<file path="config.mk">
export PLATFORM = ihp-sg13g2
export DESIGN_NAME = fp4_e2m1_block_quantizer_flat
export DESIGN_NICKNAME = d
export VERILOG_FILES = /design/src/rtl/fp4_e2m1_block_quantizer_if.sv /design/src/rtl/fp4_e2m1_block_quantizer.sv /design/src/flat_wrapper.sv
export SDC_FILE = /design/constraint.sdc
export NUM_CORES = 1
export LEC_CHECK = 0
export ABC_AREA = 1
export BUFFER_PORTS_ARGS = -buffer_cell sg13g2_buf_2
export CORE_UTILIZATION = 40
export CTS_CLUSTER_DIAMETER = 80
export DETAILED_ROUTE_END_ITERATION = 10
export SLEW_MARGIN = 10
export SYNTH_ARGS = -nofsm -noshare
export SYNTH_HDL_FRONTEND = slang
export SYNTH_SLANG_ARGS = --single-unit
export TNS_END_PERCENT = 20
</file>
<file path="constraint.sdc">
create_clock -name clk_i -period 4.5 [get_ports clk_i]
set_input_delay 0.225 -clock clk_i [delete_from_list [all_inputs] [get_ports clk_i]]
set_output_delay 0.225 -clock clk_i [all_outputs]
set_load 0.05 [all_outputs]
</file>
<file path="src/rtl/fp4_e2m1_block_quantizer_if.sv">
// Handshake bundle for the FP4 E2M1 block quantizer: accumulator input stream
// and encoded FP4 output stream with shared scale.
interface fp4_e2m1_block_quantizer_if #(
  parameter int unsigned AccWidth   = 18,
  parameter int unsigned ScaleWidth = 8
);
  logic                  in_valid;
  logic                  in_ready;
  logic [AccWidth-1:0]   in_data;
  logic                  out_valid;
  logic                  out_ready;
  logic [3:0]            out_data;
  logic [ScaleWidth-1:0] out_scale;
  logic                  out_last;

  modport master (
    output in_valid, in_data, out_ready,
    input  in_ready, out_valid, out_data, out_scale, out_last
  );

  modport slave (
    input  in_valid, in_data, out_ready,
    output in_ready, out_valid, out_data, out_scale, out_last
  );
endinterface

</file>
<file path="src/rtl/fp4_e2m1_block_quantizer.sv">
// Buffers a block of signed accumulator words, derives a shared power-of-two scale
// from the block max magnitude, then streams E2M1 codes out under valid/ready.
module fp4_e2m1_block_quantizer #(
  parameter int unsigned AccWidth   = 18,
  parameter int unsigned BlockSize  = 8,
  parameter int unsigned ScaleWidth = 8
) (
  input logic                       clk_i,
  input logic                       rst_ni,
  fp4_e2m1_block_quantizer_if.slave bus_io
);
  localparam int unsigned IdxW = (BlockSize > 1) ? $clog2(BlockSize) : 1;
  localparam int unsigned PosW = $clog2(AccWidth);
  localparam int unsigned ExtW = AccWidth + 4;
  localparam logic [IdxW-1:0] LastIdx = IdxW'(BlockSize - 1);
  // Rounding thresholds between adjacent grid points, in units of 0.25.
  localparam logic [4:0] Mid [7] = '{5'd1, 5'd3, 5'd5, 5'd7, 5'd10, 5'd14, 5'd20};

  if (BlockSize < 2) begin : g_bad_block
    $error("BlockSize must be at least 2");
  end
  if (ScaleWidth < 2 || (AccWidth - 3) >= (1 << (ScaleWidth - 1))) begin : g_bad_scale
    $error("ScaleWidth too narrow for shared exponent range");
  end

  typedef enum logic [1:0] {StFill, StScale, StDrain} state_e;

  state_e                state_q;
  logic [IdxW-1:0]       wr_idx_q, rd_idx_q;
  logic [AccWidth-1:0]   amax_q;
  logic [PosW-1:0]       pos_q;
  logic                  in_ready_q, out_valid_q, out_last_q;
  logic [3:0]            out_data_q;
  logic [ScaleWidth-1:0] out_scale_q;
  logic [AccWidth-1:0]   buf_q [BlockSize];

  logic                  accept;
  logic [AccWidth-1:0]   in_mag, rd_elem, rd_mag;
  logic [PosW-1:0]       amax_pos;
  logic [ScaleWidth-1:0] scale_d;
  logic [ExtW-1:0]       ext, ext_mask;
  logic [4:0]            quarters;
  logic                  sticky;
  logic [2:0]            mag_code;
  logic [3:0]            enc_code;

  assign accept = (state_q == StFill) && bus_io.in_valid && in_ready_q;

  always_comb begin
    in_mag = bus_io.in_data[AccWidth-1] ? -bus_io.in_data : bus_io.in_data;
    amax_pos = '0;
    for (int unsigned i = 0; i < AccWidth; i++) begin
      if (amax_q[i]) amax_pos = PosW'(i);
    end
    scale_d = (amax_q == '0) ? '0 : ScaleWidth'(amax_pos) - ScaleWidth'(2);
  end

  // quarters = |x| * 2^(4-p) truncated; sticky keeps the bits shifted out.
  always_comb begin
    rd_elem  = buf_q[rd_idx_q];
    rd_mag   = rd_elem[AccWidth-1] ? -rd_elem : rd_elem;
    ext      = {rd_mag, 4'b0000};
    ext_mask = ~({ExtW{1'b1}} << pos_q);
    sticky   = |(ext & ext_mask);
    quarters = 5'(ext >> pos_q);
    mag_code = '0;
    for (int i = 0; i < 7; i++) begin
      // Exact ties move up only when the lower code has man=1.
      if ((quarters > Mid[i]) || ((quarters == Mid[i]) && (sticky || (i % 2 == 1)))) begin
        mag_code = mag_code + 3'd1;
      end
    end
    enc_code = {rd_elem[AccWidth-1] && (mag_code != 3'd0), mag_code};
  end

  always_ff @(posedge clk_i) begin
    if (accept) buf_q[wr_idx_q] <= bus_io.in_data;
  end

  always_ff @(posedge clk_i or negedge rst_ni) begin
    if (!rst_ni) begin
      state_q     <= StFill;
      wr_idx_q    <= '0;
      rd_idx_q    <= '0;
      amax_q      <= '0;
      pos_q       <= '0;
      in_ready_q  <= 1'b0;
      out_valid_q <= 1'b0;
      out_data_q  <= '0;
      out_scale_q <= '0;
      out_last_q  <= 1'b0;
    end else begin
      unique case (state_q)
        StFill: begin
          in_ready_q <= 1'b1;
          if (accept) begin
            if (in_mag > amax_q) amax_q <= in_mag;
            if (wr_idx_q == LastIdx) begin
              wr_idx_q   <= '0;
              in_ready_q <= 1'b0;
              state_q    <= StScale;
            end else begin
              wr_idx_q <= wr_idx_q + 1'b1;
            end
          end
        end
        StScale: begin
          pos_q       <= amax_pos;
          out_scale_q <= scale_d;
          amax_q      <= '0;
          rd_idx_q    <= '0;
          state_q     <= StDrain;
        end
        StDrain: begin
          if (!out_valid_q || bus_io.out_ready) begin
            if (out_valid_q && out_last_q) begin
              out_valid_q <= 1'b0;
              out_last_q  <= 1'b0;
              in_ready_q  <= 1'b1;
              state_q     <= StFill;
            end else begin
              out_valid_q <= 1'b1;
              out_data_q  <= enc_code;
              out_last_q  <= (rd_idx_q == LastIdx);
              rd_idx_q    <= (rd_idx_q == LastIdx) ? '0 : rd_idx_q + 1'b1;
            end
          end
        end
        default: state_q <= StFill;
      endcase
    end
  end

  assign bus_io.in_ready  = in_ready_q;
  assign bus_io.out_valid = out_valid_q;
  assign bus_io.out_data  = out_data_q;
  assign bus_io.out_scale = out_scale_q;
  assign bus_io.out_last  = out_last_q;
endmodule

</file>
<file path="src/flat_wrapper.sv">
// flat-port wrapper written by rule: the top's interface ports become plain ports
module fp4_e2m1_block_quantizer_flat 
#(
  parameter int unsigned AccWidth   = 18,
  parameter int unsigned BlockSize  = 8,
  parameter int unsigned ScaleWidth = 8
)
  (clk_i, rst_ni, bus_io_in_valid, bus_io_in_data, bus_io_out_ready, bus_io_in_ready, bus_io_out_valid, bus_io_out_data, bus_io_out_scale, bus_io_out_last);
  fp4_e2m1_block_quantizer_if #(.AccWidth(AccWidth), .ScaleWidth(ScaleWidth)) bus_io_i ();
  input logic clk_i;
  input logic rst_ni;
  input wire logic [$bits(bus_io_i.in_valid)-1:0] bus_io_in_valid;
  input wire logic [$bits(bus_io_i.in_data)-1:0] bus_io_in_data;
  input wire logic [$bits(bus_io_i.out_ready)-1:0] bus_io_out_ready;
  output wire logic [$bits(bus_io_i.in_ready)-1:0] bus_io_in_ready;
  output wire logic [$bits(bus_io_i.out_valid)-1:0] bus_io_out_valid;
  output wire logic [$bits(bus_io_i.out_data)-1:0] bus_io_out_data;
  output wire logic [$bits(bus_io_i.out_scale)-1:0] bus_io_out_scale;
  output wire logic [$bits(bus_io_i.out_last)-1:0] bus_io_out_last;
  assign bus_io_i.in_valid = bus_io_in_valid;
  assign bus_io_i.in_data = bus_io_in_data;
  assign bus_io_i.out_ready = bus_io_out_ready;
  assign bus_io_in_ready = bus_io_i.in_ready;
  assign bus_io_out_valid = bus_io_i.out_valid;
  assign bus_io_out_data = bus_io_i.out_data;
  assign bus_io_out_scale = bus_io_i.out_scale;
  assign bus_io_out_last = bus_io_i.out_last;
  fp4_e2m1_block_quantizer #(.AccWidth(AccWidth), .BlockSize(BlockSize), .ScaleWidth(ScaleWidth)) u_core (.clk_i(clk_i), .rst_ni(rst_ni), .bus_io(bus_io_i));
endmodule
</file>
==> qor.yml, run 1 <==
status:
  status: "complete, but fails checks"
  violations: "fanout limit"
clocking:
  htree_levels: 5
  cts_hold_buf: 0
  clock_latency_ns: 0.37
  clk_transition_reported_paths_ns: 0.03
  root_buffer: "buf_8"
  ctsLongestPathBuffers: 3
  numCtsBuffers: 49
  cts_resized: 0
  numClockSinks: 186
  tritoncts: "done"
  cts_setup_buffers: 0
timing:
  finalClockSkew_ns: 0.00413
  setup_slack_ns: 1.40
  worstMarginPinSlew_ns: 0.417
  final-setup-viol-count: 0
  setup-tns-final_ns: 0
  clock.fmax_ghz: 0.323
  hold_viol_final: 0
  rsz0062_at_grt: "no"
  drv_slew: 0
  fin_crit_ns: 3.10
  fin_crit_sh_pct: 68.9
  drv_fanout: 1
  slew_headroom_pct: 83.4
worst_setup_path:
  path_max_fanout: 8
  slowest_stage: "dfrbpq_1"
  crit_path_end_kind: "flip-flop"
  worstSetupStartpointType: "flip-flop"
  critPathTopFamily: "simple AND/OR/NAND/NOR gates"
  critPathMaxStageDelay_ns: 0.22
  crit_top_cell: "nand3_1"
  arrival_ns: 3.36
  worstPathBufferInverterCount: 4
  cp.required_ns: 4.76
  path_class: "flip-flop to flip-flop"
yosys:
  synth.distinct_cells: 33
  ys_ff_latch: 186
  seq_area_frac_synth_pct: 48.3
  postSynthCellCount: 1335
  avgSynthCellArea_um2: 14.1
  synth_area_um2: 18900
  yosys_warnings: 1
route:
  drt-pass1-iter-count: 4
  detail-route-antenna-nets: 0
  post_drt_wl_per_cell_um: 24.7
  drt_iter0_drc: 444
  drc: 0
  dr_total_vias: 9416
  drt-vias-per-instance: 5.90
  postRouteWirelength_mm: 39.4
global_routing:
  grt_pass1_wl_mm: 62.1
  busiest_layer: "Metal2"
  overflow: 0
  track_usage_pct: 8.14
  antenna_found_initial: 0
  global_route.usage.metal3_pct: 13.6
  metal2_usage_pct: 19.5
  grt_max_degree: 17
  grt_pass1_vias: 9506
  metal4_usage_pct: 0
layout:
  drive_above_1_share_pct: 7.21
  antenna_cells: 0
  fin_nets: 1614
  area_growth_pct: 15.8
floorplan:
  initial_utilization_pct: 40.5
  io_pins: 37
  die_y_um: 252
  die_w_um: 252
  taps: 0
  fp.coreArea_um2: 46600
  die-area_um2: 63600
  row_count: 57
place:
  place_congestion: 0.507
  dp_slack_ns: 1.45
  io_buffers: 36
  dp_hpwl_mm: 30.7
pwr:
  p_leak_nw: 1640
  peakVddDrop_uv: 7160
  p_per_area_nw_per_um2: 368
  totalPowerFinal_mw: 8.05
worst_hold_path:
  hold_class: "primary input to async pin"
flow_run:
  drv_cap: 0
==> routing by layer <==
metal	routed length [um]	vias up
Metal2	20500	4349
Metal4	943	0
Metal5	0	-
Metal3	18000	160
Metal1	-	4907
==> cell families after synthesis <==
logic type      count (synthesis)  synth area share (%)
other cells                     1                0.0385
compound gates                313                  15.9
buf+inv                       194                  7.12
flops                         186                  48.3
xor+xnor                       30                  2.31
simple gates                  604                  25.7
mux                             7                 0.673
==> stage by stage <==
step                      std cells  hold WS [ns]  utilization, %  instance area (um2)
after floorplan                1478         0.266               -                19900
after detailed placement       1541         0.279            43.6                20300
after CTS                      1596       0.00497            46.9                21900
after global placement         1541         0.275            43.6                20300
after global routing           1596       0.00377            46.9                21900
final                          1596        0.0305            46.9                21900
==> area by class of cell <==
class | instances | area [um2]
tie cells | 144 | 1050
fillers | 2851 | 24800
inverters | 114 | 648
multi-input cells | 954 | 8410
flip-flops and latches | 186 | 9110
clock inverters | 6 | 32.7
repair buffers | 143 | 1100
clock buffers | 49 | 1500
==> synth_stat cells (all sizes together) <==
library cell | instances | area, um2
nand4 | 7 | 76.2
dfrbpq | 186 | 9110
nor4 | 4 | 43.5
o21ai | 194 | 1760
nor2b | 17 | 161
a21o | 5 | 63.5
tiehi | 1 | 7.26
nand2b | 55 | 499
nand3b | 2 | 25.4
and2 | 5 | 45.4
inv | 114 | 648
a21oi | 80 | 742
a221oi | 19 | 276
xor2 | 2 | 29.0
a22oi | 15 | 163
nand2 | 323 | 2380
nor2 | 88 | 653
xnor2 | 28 | 406
mux2 | 7 | 127
nand3 | 82 | 744
nor3 | 21 | 212
buf | 80 | 697
==> worst reg2reg max path: stages (launching register included) <==
cell      delay [ns]
dfrbpq_1        0.22
buf_1           0.20
nor2_2          0.09
buf_1           0.17
buf_1           0.19
nand2_1         0.06
nand3_1         0.10
nand2_2         0.08
nand2_2         0.07
nor3_2          0.09
nand4_1         0.15
nor3_2          0.15
nand4_1         0.21
nor3_2          0.14
nand3_1         0.16
nand3_1         0.10
nand3_1         0.13
and2_1          0.13
nand2_2         0.03
nand3_1         0.17
inv_4           0.07
nor2b_2         0.04
a21oi_2         0.07
nor2_1          0.06
a21oi_2         0.07
nand2_2         0.04
==> where the power goes <==
group	switching (mW)	internal, mW
Combinational	1.92	1.04
Sequential	0.273	3.22
Clock	0.530	1.06
==> flip-flops by register name, indices dropped and copies added (netlist names) <==
name / count
u_core.wr_idx_q: 3
u_core.bus_io.in_ready: 1
u_core.buf_q: 144
u_core.state_q: 2
u_core.bus_io.out_data: 4
u_core.amax_q: 18
u_core.rd_idx_q: 3
u_core.bus_io.out_scale: 5
u_core.bus_io.out_valid: 1
u_core.pos_q: 4
u_core.bus_io.out_last: 1
==> cells in the final DEF, fill, tap and decap left out, types with 16 or more instances in the layout <==
master    count
a21oi_1      77
a221oi_1     19
buf_1       106
buf_16       16
buf_2        37
buf_8        33
dfrbpq_1    186
inv_1       113
nand2_1     313
nand2b_1     55
nand3_1      82
nor2_1       84
nor3_1       18
o21ai_1     194
tiehi       144
xnor2_1      28
==> path summary, 6_finish.rpt <==
path                                                startpoint                                endpoint  slack [ns]  depth (start not counted)
worst max-delay path            u_core.rd_idx_q[0]$_DFFE_PN0P_   u_core.bus_io.out_data[1]$_DFFE_PN0P_        1.40                         25
worst min-delay path                                    rst_ni  u_core.bus_io.out_scale[1]$_DFFE_PN0P_        0.03                          1
worst max register to register  u_core.rd_idx_q[0]$_DFFE_PN0P_   u_core.bus_io.out_data[1]$_DFFE_PN0P_        1.40                         25
worst min register to register   u_core.buf_q[4][16]$_DFFE_PP_           u_core.buf_q[4][16]$_DFFE_PP_        0.29                          2
max in group asynchronous                               rst_ni           u_core.amax_q[12]$_DFFE_PN0P_        3.65                          5
min in group clk_i                           bus_io_in_data[2]            u_core.buf_q[7][2]$_DFFE_PP_        0.05                          3
Power figures use the tool's default switching activity.
==> run 2: changes to the inputs <==
- clock period: 4.5 -> 2.6 ns (I/O delays scaled with it)
==> run 2 against run 1 <==
Net effect:
- the run ends with fanout limit, setup timing unresolved
- sequential share of layout area is 2.3 points lower
- non-clock buffer count grew 121
- via count rose by 4.8%
- largest cell class unchanged
- critical path type unchanged
- core utilization up 2.8 points
- die area did not move
==> qor.yml, run 2 (synthesis results as in run 1) <==
global_routing:
  track_usage_pct: 8.38
  grt_max_degree: 17
  overflow: 0
  antenna_found_initial: 0
  grt_pass1_wl_mm: 63.7
  grt_pass1_vias: 9833
worst_setup_path:
  arrival_ns: 2.93
  path_max_fanout: 8
  crit_path_end_kind: "flip-flop"
  cp.required_ns: 2.86
  worstSetupStartpointType: "flip-flop"
  path_class: "flip-flop to flip-flop"
timing:
  drv_slew: 0
  rsz0062_at_grt: "yes"
  hold_viol_final: 0
  slew_headroom_pct: 83.0
  fin_crit_ns: 2.67
  worstMarginPinSlew_ns: 0.427
  setup_slack_ns: -0.0730
  finalClockSkew_ns: 0.00613
  drv_fanout: 1
  clock.fmax_ghz: 0.374
  final-setup-viol-count: 4
  fin_crit_sh_pct: 103
layout:
  antenna_cells: 0
  area_growth_pct: 22.7
  fin_nets: 1735
  regArea_um2: 9120
  top_register: "u_core.buf_q"
  mostFrequentLayoutCell: "nand2_1"
  mostFrequentLayoutCells: "nand2_1 (309), o21ai_1 (194), buf_1 (185)"
  drive_above_1_share_pct: 10.2
  n_fill_cell: 2779
  largest_reg_flops: 144
  multi_input_area_um2: 8480
  design_area_um2: 23100
floorplan:
  die_w_um: 252
  fp.coreArea_um2: 46600
  initial_utilization_pct: 40.5
  die_y_um: 252
  die-area_um2: 63600
  row_count: 57
  io_pins: 37
  taps: 0
route:
  drc: 0
  drt-vias-per-instance: 5.75
  drt_iter0_drc: 448
  post_drt_wl_per_cell_um: 23.9
  postRouteWirelength_mm: 41.0
  dr_total_vias: 9867
  drt-pass1-iter-count: 4
  detail-route-antenna-nets: 0
place:
  dpl_cell_area_um2: 21100
  io_buffers: 36
  dp_hpwl_mm: 31.3
  place_congestion: 0.485
status:
  violations: "fanout limit, setup timing"
  status: "complete, but fails checks"
clocking:
  htree_levels: 5
  ctsLongestPathBuffers: 3
  tritoncts: "done"
  numClockSinks: 186
  root_buffer: "buf_8"
  clk_transition_reported_paths_ns: 0.03
  clock_latency_ns: 0.37
  numCtsBuffers: 49
pwr:
  totalPowerFinal_mw: 14.9
  p_leak_nw: 1590
  p_per_area_nw_per_um2: 643
  peakVddDrop_uv: 19000
worst_hold_path:
  hold_class: "primary input to flip-flop"
flow_run:
  drv_cap: 0
==> run 2: cell types whose count changed in the layout (fill, tap and decap cells not counted), sizes merged <==
cell,previous run,this run
dlygate4sd3,0,5
buf,192,308
==> run 2: what timing repair did <==
| item | in CTS | in global routing |
|---|---|---|
| resized for setup | 3 | 32 |
| setup endpoints to repair | 4 | 22 |
| endpoints found under the hold margin | 7 | 0 |
| setup buffers | 3 | 29 |
| hold buffers | 5 | 0 |
| pin swaps | 0 | 28 |
==> run 2: power breakdown <==
group	internal, mW	switching, mW
Sequential	5.58	0.471
Clock	1.83	0.918
Combinational	2.48	3.60
Total	9.89	4.99
==> run 2: layout make-up <==
cell class | count | area share, %
inverters | 114 | 2.86
tie cells | 144 | 4.51
flip-flops and latches | 186 | 39.4
clock buffers | 49 | 6.50
clock inverters | 6 | 0.141
repair buffers | 264 | 9.95
multi-input cells | 954 | 36.7
==> run 2: final timing paths <==
check | start | end | depth (start not counted) | slack [ns]
setup / recovery | u_core.rd_idx_q[0]$_DFFE_PN0P_ | u_core.bus_io.out_data[1]$_DFFE_PN0P_ | 25 | -0.07
hold / removal | bus_io_out_ready | u_core.bus_io.out_valid$_DFFE_PN0P_ | 4 | 0.03
setup reg to reg | u_core.rd_idx_q[0]$_DFFE_PN0P_ | u_core.bus_io.out_data[1]$_DFFE_PN0P_ | 25 | -0.07
hold reg to reg | u_core.buf_q[5][0]$_DFFE_PP_ | u_core.buf_q[5][0]$_DFFE_PP_ | 2 | 0.29
max in group asynchronous | rst_ni | u_core.amax_q[3]$_DFFE_PN0P_ | 4 | 1.71
min in group asynchronous | rst_ni | u_core.bus_io.out_scale[6]$_DFFE_PN0P_ | 2 | 0.36
==> run 2: routing by layer <==
layer   vias to the layer above  global-route usage (%)  routed length, um
Metal1                     5158                       -                  -
Metal2                     4492                    19.9              21100
Metal3                      215                    14.2              18600
Metal4                        2                       0               1240
Metal5                        -                       0                  4
==> run 2: critical path, cell delays in order, from the launching register on <==
cell and delay [ns]:
dfrbpq_2 0.23, nand2_2 0.08, inv_4 0.06, buf_8 0.09, a21oi_2 0.06, nand3_1 0.11
nand2_2 0.06, nand2_2 0.06, nor3_2 0.12, nand4_1 0.18, nor3_2 0.15, nand4_1 0.12
buf_2 0.11, nor3_2 0.12, nand3_1 0.14, nand3_1 0.09, nand3_1 0.12, buf_1 0.09
nand3_1 0.04, nand3_1 0.09, buf_4 0.10, buf_1 0.08, a21oi_2 0.08, nor2_1 0.05
a21oi_2 0.07, nand2_2 0.04
==> run 2: stage by stage <==
step	util (%)	TNS (ns)	hold WS, ns	setup slack, ns	instances
after detailed placement	45.3	-0.127	0.280	-0.0570	1625
after floorplan	-	0	0.227	0.189	1478
final	49.6	-0.228	0.0320	-0.0730	1717
after global routing	49.6	-1.51	0.0235	-0.302	1717
after global placement	45.3	-0.00372	0.275	-0.00372	1625
after CTS	48.9	0	0.00734	0.0221	1688
==> run 3: changes to the inputs <==
--- a/config.mk
+++ b/config.mk
@@ -8,7 +8,8 @@
 export ABC_AREA = 1
 export BUFFER_PORTS_ARGS = -buffer_cell sg13g2_buf_2
-export CORE_UTILIZATION = 40
+export CORE_UTILIZATION = 56
 export CTS_CLUSTER_DIAMETER = 80
 export DETAILED_ROUTE_END_ITERATION = 10
+export PLACE_DENSITY = 0.79
 export SLEW_MARGIN = 10
 export SYNTH_ARGS = -nofsm -noshare
==> constraint.sdc (replaced) <==
create_clock -name clk_i -period 2.6 [get_ports clk_i]
set_input_delay 0.13 -clock clk_i [delete_from_list [all_inputs] [get_ports clk_i]]
set_output_delay 0.13 -clock clk_i [all_outputs]
set_load 0.02 [all_outputs]
==> run 3 against run 2 <==
Net effect:
- the run still ends with fanout limit, setup timing unresolved
- final area shrank 1.0%
- clock-buffer cell count is the same
- sequential share of layout area grew 0.41 points
- worst hold slack gained 0.013 ns
- combinational power shrank 5.4%
- maximum frequency grew 0.33%
- power shrank 2.2%
- first-iteration DRC count grew 19%
- register-to-register slack is essentially flat
- critical endpoint is now u_core.bus_io.out_data[0]$_DFFE_PN0P_
- largest power group is now registers
==> qor.yml, run 3 (synthesis results as in run 1) <==
worst_setup_path:
  critPathMaxStageDelay_ns: 0.25
  path_class: "flip-flop to flip-flop"
  r2r_cells: 28
  arrival_ns: 2.91
  worstSetupStartpointType: "flip-flop"
  crit_top_cell: "nand2_1"
  path_max_fanout: 7
  slowest_stage: "dfrbpq_2"
  crit_path_end_kind: "flip-flop"
  cp.required_ns: 2.85
timing:
  worstMarginPinSlew_ns: 0.510
  drv_fanout: 1
  finalClockSkew_ns: 0.0130
  hold_viol_final: 0
  slew_headroom_pct: 79.6
  setup_slack_ns: -0.0642
  final-setup-viol-count: 3
  hold_ws_ns: 0.0451
  setup-tns-final_ns: -0.0890
  fin_crit_ns: 2.66
  clock.fmax_ghz: 0.375
  rsz0062_at_grt: "yes"
  fin_crit_sh_pct: 102
  drv_slew: 0
place:
  dp_cells: 1596
  dpl_cell_area_um2: 20800
  io_buffers: 36
  dp_hpwl_mm: 30.3
  dp_slack_ns: -0.101
  place_congestion: 0.510
floorplan:
  row_count: 48
  fp.coreArea_um2: 33200
  die_w_um: 219
  taps: 0
  die-area_um2: 47800
  die_y_um: 219
  io_pins: 37
  initial_utilization_pct: 56.9
route:
  drt-vias-per-instance: 6.02
  routed-wl-metal3_mm: 17.6
  dr_total_vias: 10200
  drc: 0
  postRouteWirelength_mm: 40.2
  drt_iter0_drc: 533
  dr_wl_metal4_mm: 2.51
  detail-route-antenna-nets: 0
  post_drt_wl_per_cell_um: 23.8
  metal2_length_mm: 20.1
  drt-pass1-iter-count: 5
layout:
  regArea_um2: 9120
  multi_input_area_um2: 8540
  antenna_cells: 0
  design_area_um2: 22900
  n_fill_cell: 1615
  largest_reg_flops: 144
  mostFrequentLayoutCell: "nand2_1"
  final_cells: 1688
  area_growth_pct: 21.4
  drive_above_1_share_pct: 10.8
  top_register: "u_core.buf_q"
  fin_nets: 1706
  mostFrequentLayoutCells: "nand2_1 (299), o21ai_1 (194), dfrbpq_1 (184)"
  fin_util_pct: 69.0
status:
  status: "complete, but fails checks"
  violations: "fanout limit, setup timing"
flow_run:
  drv_cap: 0
global_routing:
  overflow: 0
  antenna_found_initial: 0
  grt_pass1_wl_mm: 62.5
  track_usage_pct: 11.0
  grt_pass1_vias: 9901
  grt_max_degree: 17
pwr:
  p_leak_nw: 778
  p_per_area_nw_per_um2: 635
  peakVddDrop_uv: 14800
  totalPowerFinal_mw: 14.5
clocking:
  clk_transition_reported_paths_ns: 0.03
  clock_latency_ns: 0.38
  root_buffer: "buf_8"
  tritoncts: "done"
  ctsLongestPathBuffers: 3
  htree_levels: 5
  numCtsBuffers: 49
  numClockSinks: 186
worst_hold_path:
  holdPathStages: 3
  hold_class: "primary input to flip-flop"
==> run 3: cell count changes in the layout (fill, tap and decap cells not counted), moves of 2 or more <==
| cell | previous run | this run |
|---|---|---|
| buf_1 | 185 | 163 |
| dlygate4sd3_1 | 5 | 3 |
| nor3_1 | 16 | 14 |
| nand2_1 | 309 | 299 |
| nor3_2 | 5 | 7 |
| buf_8 | 44 | 41 |
| nand2_2 | 14 | 24 |
| buf_4 | 9 | 5 |
==> run 3: cell type report <==
type                       count  area share [%]
clock inverter                 6           0.143
sequential                   186            39.8
multi-input combinational    954            37.3
inverter                     114            2.89
tie                          144            4.56
clock buffer                  49            6.57
timing repair buffer         235            8.76
==> run 3: path summary, 6_finish.rpt <==
check / from / to / slack [ns]
max: u_core.rd_idx_q[0]$_DFFE_PN0P_ / u_core.bus_io.out_data[0]$_DFFE_PN0P_ / -0.06
min: bus_io_in_valid / u_core.wr_idx_q[0]$_DFFE_PN0P_ / 0.05
max reg2reg: u_core.rd_idx_q[0]$_DFFE_PN0P_ / u_core.bus_io.out_data[0]$_DFFE_PN0P_ / -0.06
min reg2reg: u_core.buf_q[2][6]$_DFFE_PP_ / u_core.buf_q[2][6]$_DFFE_PP_ / 0.29
max in group asynchronous: rst_ni / u_core.state_q[0]$_DFFE_PN0P_ / 1.56
min in group asynchronous: rst_ni / u_core.bus_io.out_scale[1]$_DFFE_PN0P_ / 0.36
==> run 3: timing repair <==
action	4_1_cts	5_1_grt
hold buffers	4	0
endpoints found under the hold margin	7	0
setup buffers	2	32
pin swaps	2	33
endpoints found under the setup margin	4	22
gates resized for setup	9	57
==> run 3: layer usage <==
layer	part of all wire, %	vias to the layer above	track usage [%]
Metal1	-	5100	-
Metal2	50	4691	27.0
Metal3	44	373	17.5
Metal4	6.2	4	0.489
Metal5	0.012	-	0
==> run 3: worst max-delay path, delay by kind of cell, from the launching register on <==
kind,cells,cell delay (ns)
and+or+nand+nor,21,1.59
buffers and inverters,3,0.33
DFF,1,0.25
AOI/OAI and AO/OA,3,0.24
xor gates and xnor gates,1,0.16
==> run 3: report_power, final <==
part / switching, mW / internal (mW) / total [mW]
sequential: 0.497 / 5.58 / 6.08
combinational: 3.49 / 2.25 / 5.74
clock: 0.898 / 1.83 / 2.73
